**src/rtl/muldiv_pkg.sv**
```systemverilog
// Shared types and small decode helpers for the iterative multiply/divide unit.
package muldiv_pkg;

    typedef enum logic [1:0] {
        MULT  = 2'd0,
        MULTU = 2'd1,
        DIV   = 2'd2,
        DIVU  = 2'd3
    } mdop_t;

    typedef enum logic [1:0] {
        IDLE = 2'd0,
        RUN  = 2'd1,
        FIX  = 2'd2
    } mdstate_t;

    function automatic logic op_is_signed(input mdop_t op);
        return (op == MULT) || (op == DIV);
    endfunction

    function automatic logic op_is_div(input mdop_t op);
        return (op == DIV) || (op == DIVU);
    endfunction

    // D-stage decode helper: mfhi/mthi/mflo/mtlo/mult/multu/div/divu live in funct 0x10-0x1B.
    function automatic logic is_hilo_funct(input logic [5:0] funct);
        return (funct >= 6'h10) && (funct <= 6'h1B);
    endfunction

endpackage

```
**src/rtl/muldiv_step.sv**
```systemverilog
// One combinational iteration: shift-add multiply or restoring subtract-shift divide
// on the {acc, q} pair against operand b.
module muldiv_step
    import muldiv_pkg::*;
#(
    parameter int WIDTH = 32
) (
    input  logic             is_div_i,
    input  logic [WIDTH:0]   acc_i,
    input  logic [WIDTH-1:0] q_i,
    input  logic [WIDTH-1:0] b_i,
    output logic [WIDTH:0]   acc_o,
    output logic [WIDTH-1:0] q_o
);

    logic [WIDTH:0]   sum;
    logic [WIDTH+1:0] diff;

    // The extra acc bit holds the add carry before it is shifted back down into range.
    assign sum  = acc_i + (q_i[0] ? {1'b0, b_i} : '0);
    assign diff = {1'b0, acc_i[WIDTH-1:0], q_i[WIDTH-1]} - {2'b00, b_i};

    always_comb begin
        if (is_div_i) begin
            if (diff[WIDTH+1]) begin
                acc_o = {acc_i[WIDTH-1:0], q_i[WIDTH-1]};
                q_o   = {q_i[WIDTH-2:0], 1'b0};
            end else begin
                acc_o = diff[WIDTH:0];
                q_o   = {q_i[WIDTH-2:0], 1'b1};
            end
        end else begin
            acc_o = {1'b0, sum[WIDTH:1]};
            q_o   = {sum[0], q_i[WIDTH-1:1]};
        end
    end

endmodule

```
**src/rtl/muldiv_sequencer.sv**
```systemverilog
// Iterative MIPS mult/multu/div/divu unit with HI/LO registers, sequencing FSM
// and the decode-stage stall for later HI/LO users.
module muldiv_sequencer
    import muldiv_pkg::*;
#(
    parameter int WIDTH = 32
) (
    input  logic             clk,
    input  logic             reset,
    input  logic             startE,
    input  logic             flushE,
    input  mdop_t            opE,
    input  logic [WIDTH-1:0] srcaE,
    input  logic [WIDTH-1:0] srcbE,
    input  logic             hiloD,
    input  logic             wehiW,
    input  logic             weloW,
    input  logic [WIDTH-1:0] wdW,
    output logic [WIDTH-1:0] hi,
    output logic [WIDTH-1:0] lo,
    output logic             busy,
    output logic             stallmdD,
    output logic             doneM
);

    localparam int CW = $clog2(WIDTH);

    mdstate_t         state_q, state_d;
    logic [CW-1:0]    count_q, count_d;
    mdop_t            op_q, op_d;
    logic             sign_a_q, sign_a_d, sign_b_q, sign_b_d;
    logic [WIDTH:0]   acc_q, acc_d;
    logic [WIDTH-1:0] q_q, q_d, b_q, b_d;
    logic [WIDTH-1:0] hi_q, hi_d, lo_q, lo_d;

    logic [WIDTH:0]     step_acc;
    logic [WIDTH-1:0]   step_q;
    logic [2*WIDTH-1:0] prod;
    logic [WIDTH-1:0]   quo, rem, res_hi, res_lo;
    logic               start_sign_a, start_sign_b;

    muldiv_step #(.WIDTH(WIDTH)) u_step (
        .is_div_i (op_is_div(op_q)),
        .acc_i    (acc_q),
        .q_i      (q_q),
        .b_i      (b_q),
        .acc_o    (step_acc),
        .q_o      (step_q)
    );

    assign start_sign_a = op_is_signed(opE) & srcaE[WIDTH-1];
    assign start_sign_b = op_is_signed(opE) & srcbE[WIDTH-1];

    // Sign fix-up: the core only ever works on magnitudes.
    always_comb begin
        prod = {acc_q[WIDTH-1:0], q_q};
        quo  = q_q;
        rem  = acc_q[WIDTH-1:0];
        if (op_q == MULT && (sign_a_q ^ sign_b_q)) prod = -prod;
        if (op_q == DIV && (sign_a_q ^ sign_b_q))  quo  = -quo;
        if (op_q == DIV && sign_a_q)               rem  = -rem;
        if (op_is_div(op_q)) begin
            res_hi = rem;
            res_lo = quo;
        end else begin
            res_hi = prod[2*WIDTH-1:WIDTH];
            res_lo = prod[WIDTH-1:0];
        end
    end

    // NOTE: every always_comb output gets a default first so no path can infer a latch.
    always_comb begin
        state_d  = state_q;
        count_d  = count_q;
        op_d     = op_q;
        sign_a_d = sign_a_q;
        sign_b_d = sign_b_q;
        acc_d    = acc_q;
        q_d      = q_q;
        b_d      = b_q;
        hi_d     = hi_q;
        lo_d     = lo_q;
        unique case (state_q)
            IDLE: begin
                if (wehiW) hi_d = wdW;
                if (weloW) lo_d = wdW;
                if (startE && !flushE) begin
                    op_d     = opE;
                    sign_a_d = start_sign_a;
                    sign_b_d = start_sign_b;
                    q_d      = start_sign_a ? -srcaE : srcaE;
                    b_d      = start_sign_b ? -srcbE : srcbE;
                    acc_d    = '0;
                    count_d  = '0;
                    state_d  = RUN;
                end
            end
            RUN: begin
                acc_d = step_acc;
                q_d   = step_q;
                if (count_q == CW'(WIDTH - 1)) begin
                    state_d = FIX;
                end else begin
                    count_d = count_q + CW'(1);
                end
            end
            FIX: begin
                // A same-cycle mthi/mtlo overrides the finishing result for that half.
                hi_d    = wehiW ? wdW : res_hi;
                lo_d    = weloW ? wdW : res_lo;
                state_d = IDLE;
            end
            default: state_d = IDLE;
        endcase
    end

    // NOTE: sequential state uses non-blocking assignments so all flops update together.
    always_ff @(posedge clk or negedge reset) begin
        if (!reset) begin
            state_q  <= IDLE;
            count_q  <= '0;
            op_q     <= MULT;
            sign_a_q <= 1'b0;
            sign_b_q <= 1'b0;
            acc_q    <= '0;
            q_q      <= '0;
            b_q      <= '0;
            hi_q     <= '0;
            lo_q     <= '0;
        end else begin
            state_q  <= state_d;
            count_q  <= count_d;
            op_q     <= op_d;
            sign_a_q <= sign_a_d;
            sign_b_q <= sign_b_d;
            acc_q    <= acc_d;
            q_q      <= q_d;
            b_q      <= b_d;
            hi_q     <= hi_d;
            lo_q     <= lo_d;
        end
    end

    assign hi       = hi_q;
    assign lo       = lo_q;
    assign busy     = (state_q != IDLE);
    assign stallmdD = busy & hiloD;
    assign doneM    = (state_q == FIX);

    a_no_start_while_busy : assert property (
        @(posedge clk) disable iff (!reset) !(startE && !flushE && busy));

    a_no_mt_at_finish : assert property (
        @(posedge clk) disable iff (!reset) !((state_q == FIX) && (wehiW || weloW)));

endmodule

```
**config.mk**
```make
export PLATFORM = ihp-sg13g2
export DESIGN_NAME = muldiv_sequencer
export DESIGN_NICKNAME = d
export VERILOG_FILES = /design/src/rtl/muldiv_pkg.sv /design/src/rtl/muldiv_step.sv /design/src/rtl/muldiv_sequencer.sv
export SDC_FILE = /design/constraint.sdc
export NUM_CORES = 1
export LEC_CHECK = 0
export BUFFER_PORTS_ARGS = -buffer_cell sg13g2_buf_2
export CORE_MARGIN = 20
export CORE_UTILIZATION = 60
export DETAILED_ROUTE_END_ITERATION = 8
export PLACE_DENSITY = 0.79
export SLEW_MARGIN = 20
export SYNTH_ARGS = -nofsm -noshare
export SYNTH_HDL_FRONTEND = slang
export SYNTH_HIERARCHICAL = 1
export SYNTH_SLANG_ARGS = --single-unit
```
**constraint.sdc**
```tcl
create_clock -name clk -period 4.1 [get_ports clk]
set_clock_uncertainty 0.2 [all_clocks]
set_input_delay 0.205 -clock clk [delete_from_list [all_inputs] [get_ports clk]]
set_output_delay 0.205 -clock clk [all_outputs]
set_load 0.02 [all_outputs]
```
==> results of run 1 <==
[worst max path at each step]
stage | to | slack [ps]
floorplan | acc_q[28]$_DFFE_PN0P_ | 1340
global placement | acc_q[31]$_DFFE_PN0P_ | 810
detailed placement | acc_q[31]$_DFFE_PN0P_ | 650
CTS | acc_q[31]$_DFFE_PN0P_ | 620
global route | acc_q[8]$_DFFE_PN0P_ | 220
finish | acc_q[31]$_DFFE_PN0P_ | 550
[logic make-up (layout without fill, tap and decap cells)]
family	after synthesis	count (layout)	share of synthesized area, %
and+or+nand+nor	756	756	23.9
AOI/OAI and AO/OA	609	609	21.8
buffers and inverters	304	698	8.89
xor gates and xnor gates	237	237	12.5
DFF	172	172	30.6
muxes	35	35	2.31
[final cells by class]
| class | instances | area [um2] | share of cell area (%) |
|---|---|---|---|
| multi-input combinational | 1637 | 16700 | 51.2 |
| sequential | 172 | 8430 | 25.9 |
| timing repair buffer | 513 | 5160 | 15.9 |
| clock buffer | 49 | 1500 | 4.63 |
| inverter | 124 | 686 | 2.11 |
| clock inverter | 12 | 65.3 | 0.201 |
[state kept, by name (all words and copies together) (netlist names)]
name,count
state_q,2
q_q,32
sign_b_q,1
acc_q,33
count_q,5
sign_a_q,1
op_q,2
hi,32
lo,32
b_q,32
[report_power, final]
| group | switching (mW) | internal [mW] |
|---|---|---|
| Sequential | 0.656 | 3.42 |
| Clock | 0.604 | 1.17 |
| Combinational | 4.02 | 2.76 |
[placed cells by master, fill, tap and decap left out, types with 35 or more instances in the layout]
cell / instances
nor4_1: 36
buf_2: 172
inv_1: 130
xor2_1: 73
nand2_1: 230
buf_1: 217
nand3_1: 50
dlygate4sd3_1: 124
xnor2_1: 164
o21ai_1: 267
dfrbpq_1: 172
mux2_1: 35
a22oi_1: 127
a21oi_1: 163
nor3_1: 51
nor2_1: 175
nand2b_1: 56
[per-layer routing]
| layer | track usage [%] | vias up | share of wire [%] |
|---|---|---|---|
| Metal1 | - | 8143 | - |
| Metal2 | 35.5 | 8161 | 47 |
| Metal3 | 23.4 | 1034 | 45 |
| Metal4 | 1.18 | 33 | 8.0 |
| Metal5 | 0.0266 | - | 0.29 |
[tightest hold or removal path: cells and delay by family]
family	cells	cell delay, ps
xor gates and xnor gates	1	80
AOI/OAI and AO/OA	1	140
buffers and inverters	1	80
and+or+nand+nor	1	60
[metrics by stage]
| stage | total power [mW] | cell area [um2] | instances | setup WS [ps] | util, % |
|---|---|---|---|---|---|
| floorplan | 8.88 | 27500 | 2113 | 1340 | - |
| global placement | 10.3 | 28900 | 2322 | 814 | 65.1 |
| detailed placement | 10.5 | 28900 | 2322 | 650 | 65.1 |
| CTS | 12.4 | 32500 | 2506 | 623 | 73.1 |
| global route | 13.4 | 32500 | 2507 | 219 | 73.2 |
| finish | 12.6 | 32500 | 2507 | 546 | 73.2 |
==> results.toml, run 1 <==
[outcome]
run_status = "finished, violations left"
violations = "fanout limit"

[yosys]
syn-num-nets = 2218
yosys_most_used_dff = "dfrbpq_1"
synth.yosys.seq_area_share_pct = 30.6
yosys.cell_types.count = 38
avgSynthCellArea_um2 = 13.0
yosys.area.top_type = "dfrbpq_1"
synth-seq-cells = 172
syn_area_mm2 = 0.0275
synth_cells = 2113
synthMostInstantiatedCell = "o21ai_1"
synth_top_cells_by_count = "o21ai_1, nand2_1, nor2_1, dfrbpq_1, xnor2_1"
synth-warning-count = 4
ys_top_cells_by_area = "dfrbpq_1, o21ai_1, xnor2_1"
area_share_of_the_leading_cell_type_in_the_synthesized_netlist_pct = 30.6

[timing]
worst_hold_slack_ps = 31.6
rsz0062_at_grt = "false"
worst_tran_pin_value_ps = 505
finalSetupTns_ps = 0
final_setup_violation_count = 0
timing.max_slew.rel_slack_pct = 79.8
final_critical_path_share_of_the_clock_period_pct = 86.7
fmax_ghz = 0.281
timing_max_transition_violations_final = 0
post-route-min-period_ps = 3550
drv_fanout = 1
hold_viol = 0

[grt]
grt_pass1_wl_mm = 113
grt_max_degree = 17
overflow = 0
grtUsageTotal_pct = 14.7
grt_antenna_before_repair = 0
vias_in_the_first_global_route = 16300

[setup_path]
worstPathMaxFanout = 8
rrSetupSlack_ps = 550
cp.required_ps = 4150
cp_launch_type = "register"
reg2reg_depth = 18
rr_endpoint = "acc_q[31]$_DFFE_PN0P_"
critPathLaunch = "b_q[2]$_DFFE_PN0P_"
timing.critical_path.slowest_stage_cell = "o21ai_1"
maximum_cell_stage_delay_along_the_critical_path_ps = 330
cpMostUsedCell = "o21ai_1"
crit_buf_inv = 1
critPathKind = "register to register"
cp_cell_sequence = "a21oi_1 -> a221oi_1 -> o21ai_1 -> o21ai_1 -> o21ai_1 -> a221oi_1 -> nor3_2 -> o21ai_1 -> a221oi_1 -> o21ai_1 -> o21ai_1 -> nand4_1 -> nand3_1 -> nand4_1 -> xnor2_1 -> a21oi_1 -> a22oi_1 -> inv_1"
crit_family = "compound AO/OA/AOI/OAI gates"
cell_depth_of_the_worst_setup_path = 18
setup.worst_path.end_class = "register"
worstReg2RegStart = "b_q[2]$_DFFE_PN0P_"
cp_data_arrival_time_ps = 3600

[placed_design]
detailedPlacementHpwl_mm = 54.7
routabilityCongestion = 0.576
place.port_buffers = 171

[power_and_ir_drop]
p_leak_nw = 981
peakVddDrop_v = 0.0156
cellPowerDensity_mw_per_mm2 = 389

[finish]
flow.area_growth_from_synthesis_pct = 18.0
diodes = 0
finalNetCount = 2602
total_of_fill_cells_in_the_finished_design = 2007
layout-drive-gt1-share_pct = 10.5

[routing]
drt_drc_violations_left = 0
detail_route.iter0.violations = 1622
dr_wl_metal3_mm = 33.3
route.vias.total = 17400
route.metal4.wl_mm = 5.93
drt_antenna_net_count = 0
wl_per_cell_um = 29.5
route.detailed.vias_per_inst = 6.93
drt-metal2-wl_mm = 34.5
total_routed_length_mm = 73.9
firstDrtPassIters = 7

[min_path]
hp-class = "primary input to register"
worstHoldPathCells = 4
hp-start = "srcaE[4]"
min_to = "q_q[4]$_DFFE_PN0P_"

[clock_network]
max-clock-path-buffers = 3
cts_resized = 0
cts-hold-fix-buffers = 123
clk_pin_slew_ps = 30
h-tree-depth = 5
cts_tree = "built"
cts_root_buf = "buf_8"
tritoncts.num_buffers = 49
clock_sinks = 172
insertion_delay_ps = 370
post_cts.repair.setup_buffers = 0

[die]
dieArea_mm2 = 0.0646
start_util_pct = 62.0
placement_rows = 55
taps = 0
die_h_um = 254
floorplan.die.width_um = 254
fp.coreArea_mm2 = 0.0444
floorplan.io_pins = 172

[job]
cap_viol_max_count = 0
Note: power is estimated with default switching activity, not from simulation.
==> run 2: changes to the inputs <==
Settings changed: ABC_AREA from default to 1, CTS_CLUSTER_DIAMETER from default to 80.
==> results.toml, run 2 <==
[outcome]
run_status = "finished, violations left"
violations = "fanout limit"

[yosys]
yosys_most_used_dff = "dfrbpq_1"
avgSynthCellArea_um2 = 11.7
synth-warning-count = 4
synth-seq-cells = 172
area_share_of_the_leading_cell_type_in_the_synthesized_netlist_pct = 31.6
synth_cells = 2281
syn-num-nets = 2386
synthMostInstantiatedCell = "nand2_1"
synth_top_cells_by_count = "nand2_1, inv_1, o21ai_1, a21oi_1, nor2_1"
yosys.cell_types.count = 35
synth.yosys.seq_area_share_pct = 31.6
ys_top_cells_by_area = "dfrbpq_1, o21ai_1, nand2_1"
syn_area_mm2 = 0.0267
yosys.area.top_type = "dfrbpq_1"

[timing]
worst_hold_slack_ps = 22.0
finalSetupTns_ps = 0
final_critical_path_share_of_the_clock_period_pct = 89.3
worst_tran_pin_value_ps = 500
drv_fanout = 1
hold_viol = 0
fmax_ghz = 0.273
rsz0062_at_grt = "false"
final_setup_violation_count = 0
timing.max_slew.rel_slack_pct = 80.1
timing_max_transition_violations_final = 0
post-route-min-period_ps = 3660

[finish]
finalNetCount = 2777
top_register = "acc_q"
layout-drive-gt1-share_pct = 11.7
flow.area_growth_from_synthesis_pct = 18.4
largest_reg_flops = 33
total_of_fill_cells_in_the_finished_design = 2126
final_common_cell = "nand2_1"
layout_common_cells = "nand2_1, inv_1, o21ai_1"
seq_area_mm2 = 0.00843
multiInputGateArea_mm2 = 0.0152
cell_area_after_layout_mm2 = 0.0316
diodes = 0

[clock_network]
cts-hold-fix-buffers = 106
clock_sinks = 172
max-clock-path-buffers = 3
cts_root_buf = "buf_8"
tritoncts.num_buffers = 49
insertion_delay_ps = 380
cts_tree = "built"
clk_pin_slew_ps = 30
cts_resized = 0
post_cts.repair.setup_buffers = 0
h-tree-depth = 5

[setup_path]
critPathLaunch = "srcbE[0]"
cp_data_arrival_time_ps = 3700
worstPathMaxFanout = 4
cp.required_ps = 4140
cp_launch_type = "primary input"
worstReg2RegStart = "acc_q[0]$_DFFE_PN0P_"
critPathKind = "primary input to register"
setup.worst_path.end_class = "register"

[routing]
drt_antenna_net_count = 0
route.detailed.vias_per_inst = 6.22
wl_per_cell_um = 25.7
firstDrtPassIters = 5
total_routed_length_mm = 68.9
route.vias.total = 16700
drt_drc_violations_left = 0
detail_route.iter0.violations = 1309

[die]
floorplan.io_pins = 172
taps = 0
placement_rows = 55
floorplan.die.width_um = 251
dieArea_mm2 = 0.0629
die_h_um = 251
start_util_pct = 61.0
fp.coreArea_mm2 = 0.0437

[power_and_ir_drop]
cellPowerDensity_mw_per_mm2 = 359
total_power_of_the_final_layout_mw = 11.3
peakVddDrop_v = 0.0174
p_leak_nw = 964

[placed_design]
routabilityCongestion = 0.546
place.port_buffers = 171
dpl_cell_area_mm2 = 0.0283
detailedPlacementHpwl_mm = 54.0

[grt]
grt_antenna_before_repair = 0
grt_max_degree = 17
overflow = 0
grtUsageTotal_pct = 14.3
vias_in_the_first_global_route = 16000
grt_pass1_wl_mm = 106

[min_path]
hp-class = "primary input to register"
hp-start = "srcaE[9]"

[job]
cap_viol_max_count = 0
## run 2: cell types whose count changed after synthesis, sizes merged, moves of 51 or more
cell   delta
buf      -81
a21oi    +71
nor2     +58
xor2     -52
a22oi   -123
inv     +224
nand2   +185
nand3    +51
o21ai    +54
xnor2    -54
## run 2: kinds of logic after synthesis
family / Yosys count / synth area share (%)
AO/OA/AOI/OAI: 596 / 20.8
buffers and inverters: 449 / 11.5
XOR/XNOR: 131 / 7.13
flip-flops: 172 / 31.6
AND/OR/NAND/NOR: 933 / 29.0
## run 2: critical path, cell delays in order
cell	delay (ps)
dlygate4sd3_1	360
buf_2	90
inv_1	80
nand4_1	190
nor2_2	110
nand2_2	70
nor2_2	90
nand3b_1	140
nor2_1	110
nand2b_1	90
nor2_1	120
nand2b_2	70
or2_1	120
nor2_2	70
nand2b_2	50
nor2_1	80
nand2b_1	90
nor2_1	110
nand2b_2	110
nor3_2	150
nand4_1	210
o21ai_1	130
dlygate4sd3_1	390
nand2_1	40
dlygate4sd3_1	380
o21ai_1	40
## run 2: through the flow
| stage | util [%] | std cells | worst slack (ps) |
|---|---|---|---|
| floorplan | - | 2281 | 1190 |
| global placement | 64.7 | 2515 | 644 |
| detailed placement | 64.7 | 2515 | 522 |
| CTS | 72.2 | 2682 | 497 |
| global route | 72.2 | 2682 | 17.7 |
| finish | 72.2 | 2682 | 437 |
## run 2: area by class of cell
| class | instances | share of cell area, % |
|---|---|---|
| sequential | 172 | 26.7 |
| timing repair buffer | 441 | 14.2 |
| inverter | 348 | 6.11 |
| clock buffer | 49 | 4.76 |
| clock inverter | 12 | 0.207 |
| multi-input combinational | 1660 | 48.1 |
## run 2: where the power goes
part	internal [mW]	switching (mW)
sequential	3.37	0.560
combinational	2.02	3.65
clock	1.17	0.584
## run 2: routing by layer
| layer | GRT usage (%) | vias to the layer above | wire (um) |
|---|---|---|---|
| Metal1 | - | 8266 | - |
| Metal2 | 33.2 | 7501 | 30400 |
| Metal3 | 24.1 | 892 | 32700 |
| Metal4 | 0.977 | 18 | 5640 |
| Metal5 | 0 | - | 139 |
## run 2: final timing paths
check,end,slack [ps],cells past startpoint
hold / removal,q_q[9]$_DFFE_PN0P_,20,5
max in group asynchronous,acc_q[15]$_DFFE_PN0P_,2380,6
setup / recovery,b_q[31]$_DFFE_PN0P_,440,26
min in group asynchronous,q_q[7]$_DFFE_PN0P_,300,2
setup reg to reg,acc_q[19]$_DFFE_PN0P_,440,41
hold reg to reg,hi[14]$_DFFE_PN0P_,90,2
==> run 3: changes to the inputs <==
Settings changed: CELL_PAD_IN_SITES_DETAIL_PLACEMENT from default to 2, CELL_PAD_IN_SITES_GLOBAL_PLACEMENT from default to 2, CORE_UTILIZATION 60 to 40, CTS_BUF_LIST from default to sg13g2_buf_4 sg13g2_buf_8, PLACE_DENSITY 0.79 to 0.87.
==> results.toml, run 3 (synthesized netlist as in run 2, its figures left out) <==
[finish]
layout-drive-gt1-share_pct = 12.1
diodes = 0
final_common_cell = "nand2_1"
largest_reg_flops = 33
top_register = "acc_q"
flow.area_growth_from_synthesis_pct = 14.8
post_layout_nonfiller_instances = 2642
finalNetCount = 2737
cell_area_after_layout_mm2 = 0.0306
layout_common_cells = "nand2_1, inv_1, o21ai_1"

[clock_network]
h-tree-depth = 5
cts_root_buf = "buf_8"
tritoncts.num_buffers = 49
clock_sinks = 172
cts_tree = "built"
max-clock-path-buffers = 3
clk_pin_slew_ps = 30
insertion_delay_ps = 330

[placed_design]
place.port_buffers = 171
placed_cells = 2512
detailedPlacementHpwl_mm = 68.0
dpl_cell_area_mm2 = 0.0283
routabilityCongestion = 0.540
placement.setup.worst_slack_ps = 478

[grt]
vias_in_the_first_global_route = 17500
overflow = 0
grt_pass1_wl_mm = 131
grt_antenna_before_repair = 0
grt_max_degree = 17
grtUsageTotal_pct = 12.7

[die]
fp.coreArea_mm2 = 0.0653
floorplan.io_pins = 172
taps = 0
dieArea_mm2 = 0.0889
placement_rows = 67
start_util_pct = 40.9
floorplan.die.width_um = 298
die_h_um = 298

[power_and_ir_drop]
power.share.sequential_pct = 34.8
power_report.internal_total_mw = 6.24
netSwitchingFraction_pct = 45.7
pwr-share-clk_pct = 12.9
share_comb_of_total_power_pct = 52.3
net_switching_component_of_the_power_mw = 5.25
p_leak_nw = 2250
peakVddDrop_v = 0.0137
cellPowerDensity_mw_per_mm2 = 375

[setup_path]
critPathKind = "register to register"
cpMostUsedCell = "nand2_2"
setup.worst_path.end_class = "register"
worstPathMaxFanout = 7
cp.required_ps = 4080
cp_launch_type = "register"
cp_data_arrival_time_ps = 3670
timing.critical_path.slowest_stage_cell = "dfrbpq_1"
maximum_cell_stage_delay_along_the_critical_path_ps = 260

[routing]
route.vias.total = 16600
drt-metal2-wl_mm = 44.8
wl_per_cell_um = 33.2
detail_route.iter0.violations = 998
drt_drc_violations_left = 0
total_routed_length_mm = 87.7
dr_wl_metal3_mm = 39.4
route.detailed.vias_per_inst = 6.29
route.metal4.wl_mm = 3.48
firstDrtPassIters = 5
drt_antenna_net_count = 0

[outcome]
run_status = "finished, violations left"
violations = "fanout limit"

[job]
cap_viol_max_count = 0

[timing]
worst_tran_pin_value_ps = 428
drv_fanout = 1
fmax_ghz = 0.271
final_setup_violation_count = 0
post-route-min-period_ps = 3680
timing.max_slew.rel_slack_pct = 82.9
timing_max_transition_violations_final = 0
setup_slack_ps = 415
rsz0062_at_grt = "false"
final_critical_path_share_of_the_clock_period_pct = 89.9
hold_viol = 0
finalSetupTns_ps = 0

[min_path]
hp-class = "primary input to async pin"
-- run 3: cell types whose count changed in the layout (fill, tap and decap cells not counted), sizes merged --
cell / previous run / this run
buf: 384 / 381
dlygate4sd3: 106 / 69
-- run 3: critical path, delay by kind of cell, from the launching register on --
kind | cells | cell delay [ps]
simple gates | 33 | 2260
compound gates | 4 | 450
buf+inv | 3 | 380
flops | 1 | 260
-- run 3: power groups by stage --
stage | sequential (mW) | clock (mW) | combinational [mW]
after global routing | 4.08 | 1.55 | 6.65
after global placement | 3.95 | 0 | 5.51
after floorplan | 3.89 | 0 | 3.98
final | 4.00 | 1.48 | 6.02
after detailed placement | 3.99 | 0 | 5.76
after CTS | 3.98 | 1.45 | 5.89
-- run 3: timing repair --
| action | 4_1_cts | 5_1_grt |
|---|---|---|
| setup buffers | 0 | 0 |
| hold endpoints to repair | 87 | 0 |
| gates resized for setup | 0 | 3 |
| hold buffers | 69 | 0 |
| setup endpoints to repair | 0 | 19 |
-- run 3: worst paths after layout --
check,slack (ps),end,start,depth (start not counted)
max,420,acc_q[7]$_DFFE_PN0P_,q_q[31]$_DFFE_PN0P_,40
min,9,q_q[4]$_DFFE_PN0P_,reset,1
max reg2reg,420,acc_q[7]$_DFFE_PN0P_,q_q[31]$_DFFE_PN0P_,40
min reg2reg,100,hi[10]$_DFFE_PN0P_,hi[10]$_DFFE_PN0P_,2
max in group asynchronous,2720,hi[9]$_DFFE_PN0P_,reset,5
min in group clk,10,b_q[0]$_DFFE_PN0P_,srcbE[0],3
-- run 3: final cells by class --
cell class                 instances  area [um2]
timing repair buffer             401        3850
fill                            4618       34700
sequential                       172        8430
clock buffer                      49        1160
inverter                         348        1930
multi-input combinational       1660       15200
clock inverter                    12        65.3
-- run 3: stage by stage --
| stage | utilization [%] | hold WS (ps) | total power, mW |
|---|---|---|---|
| 4_1_cts | 46.9 | 2.03 | 11.3 |
| 3_3_place_gp | 43.3 | 86.7 | 9.46 |
| 5_1_grt | 46.9 | 18.1 | 12.3 |
| 3_5_place_dp | 43.3 | 91.7 | 9.75 |
| 2_1_floorplan | - | 74.9 | 7.87 |
| 6_report | 46.9 | 8.60 | 11.5 |
-- run 3: routing by layer --
metal	share of wire, %	up-vias	track usage (%)
Metal2	51	8014	31.1
Metal3	45	442	20.3
Metal1	-	8173	-
Metal4	4.0	2	0.408
Metal5	0.050	-	0
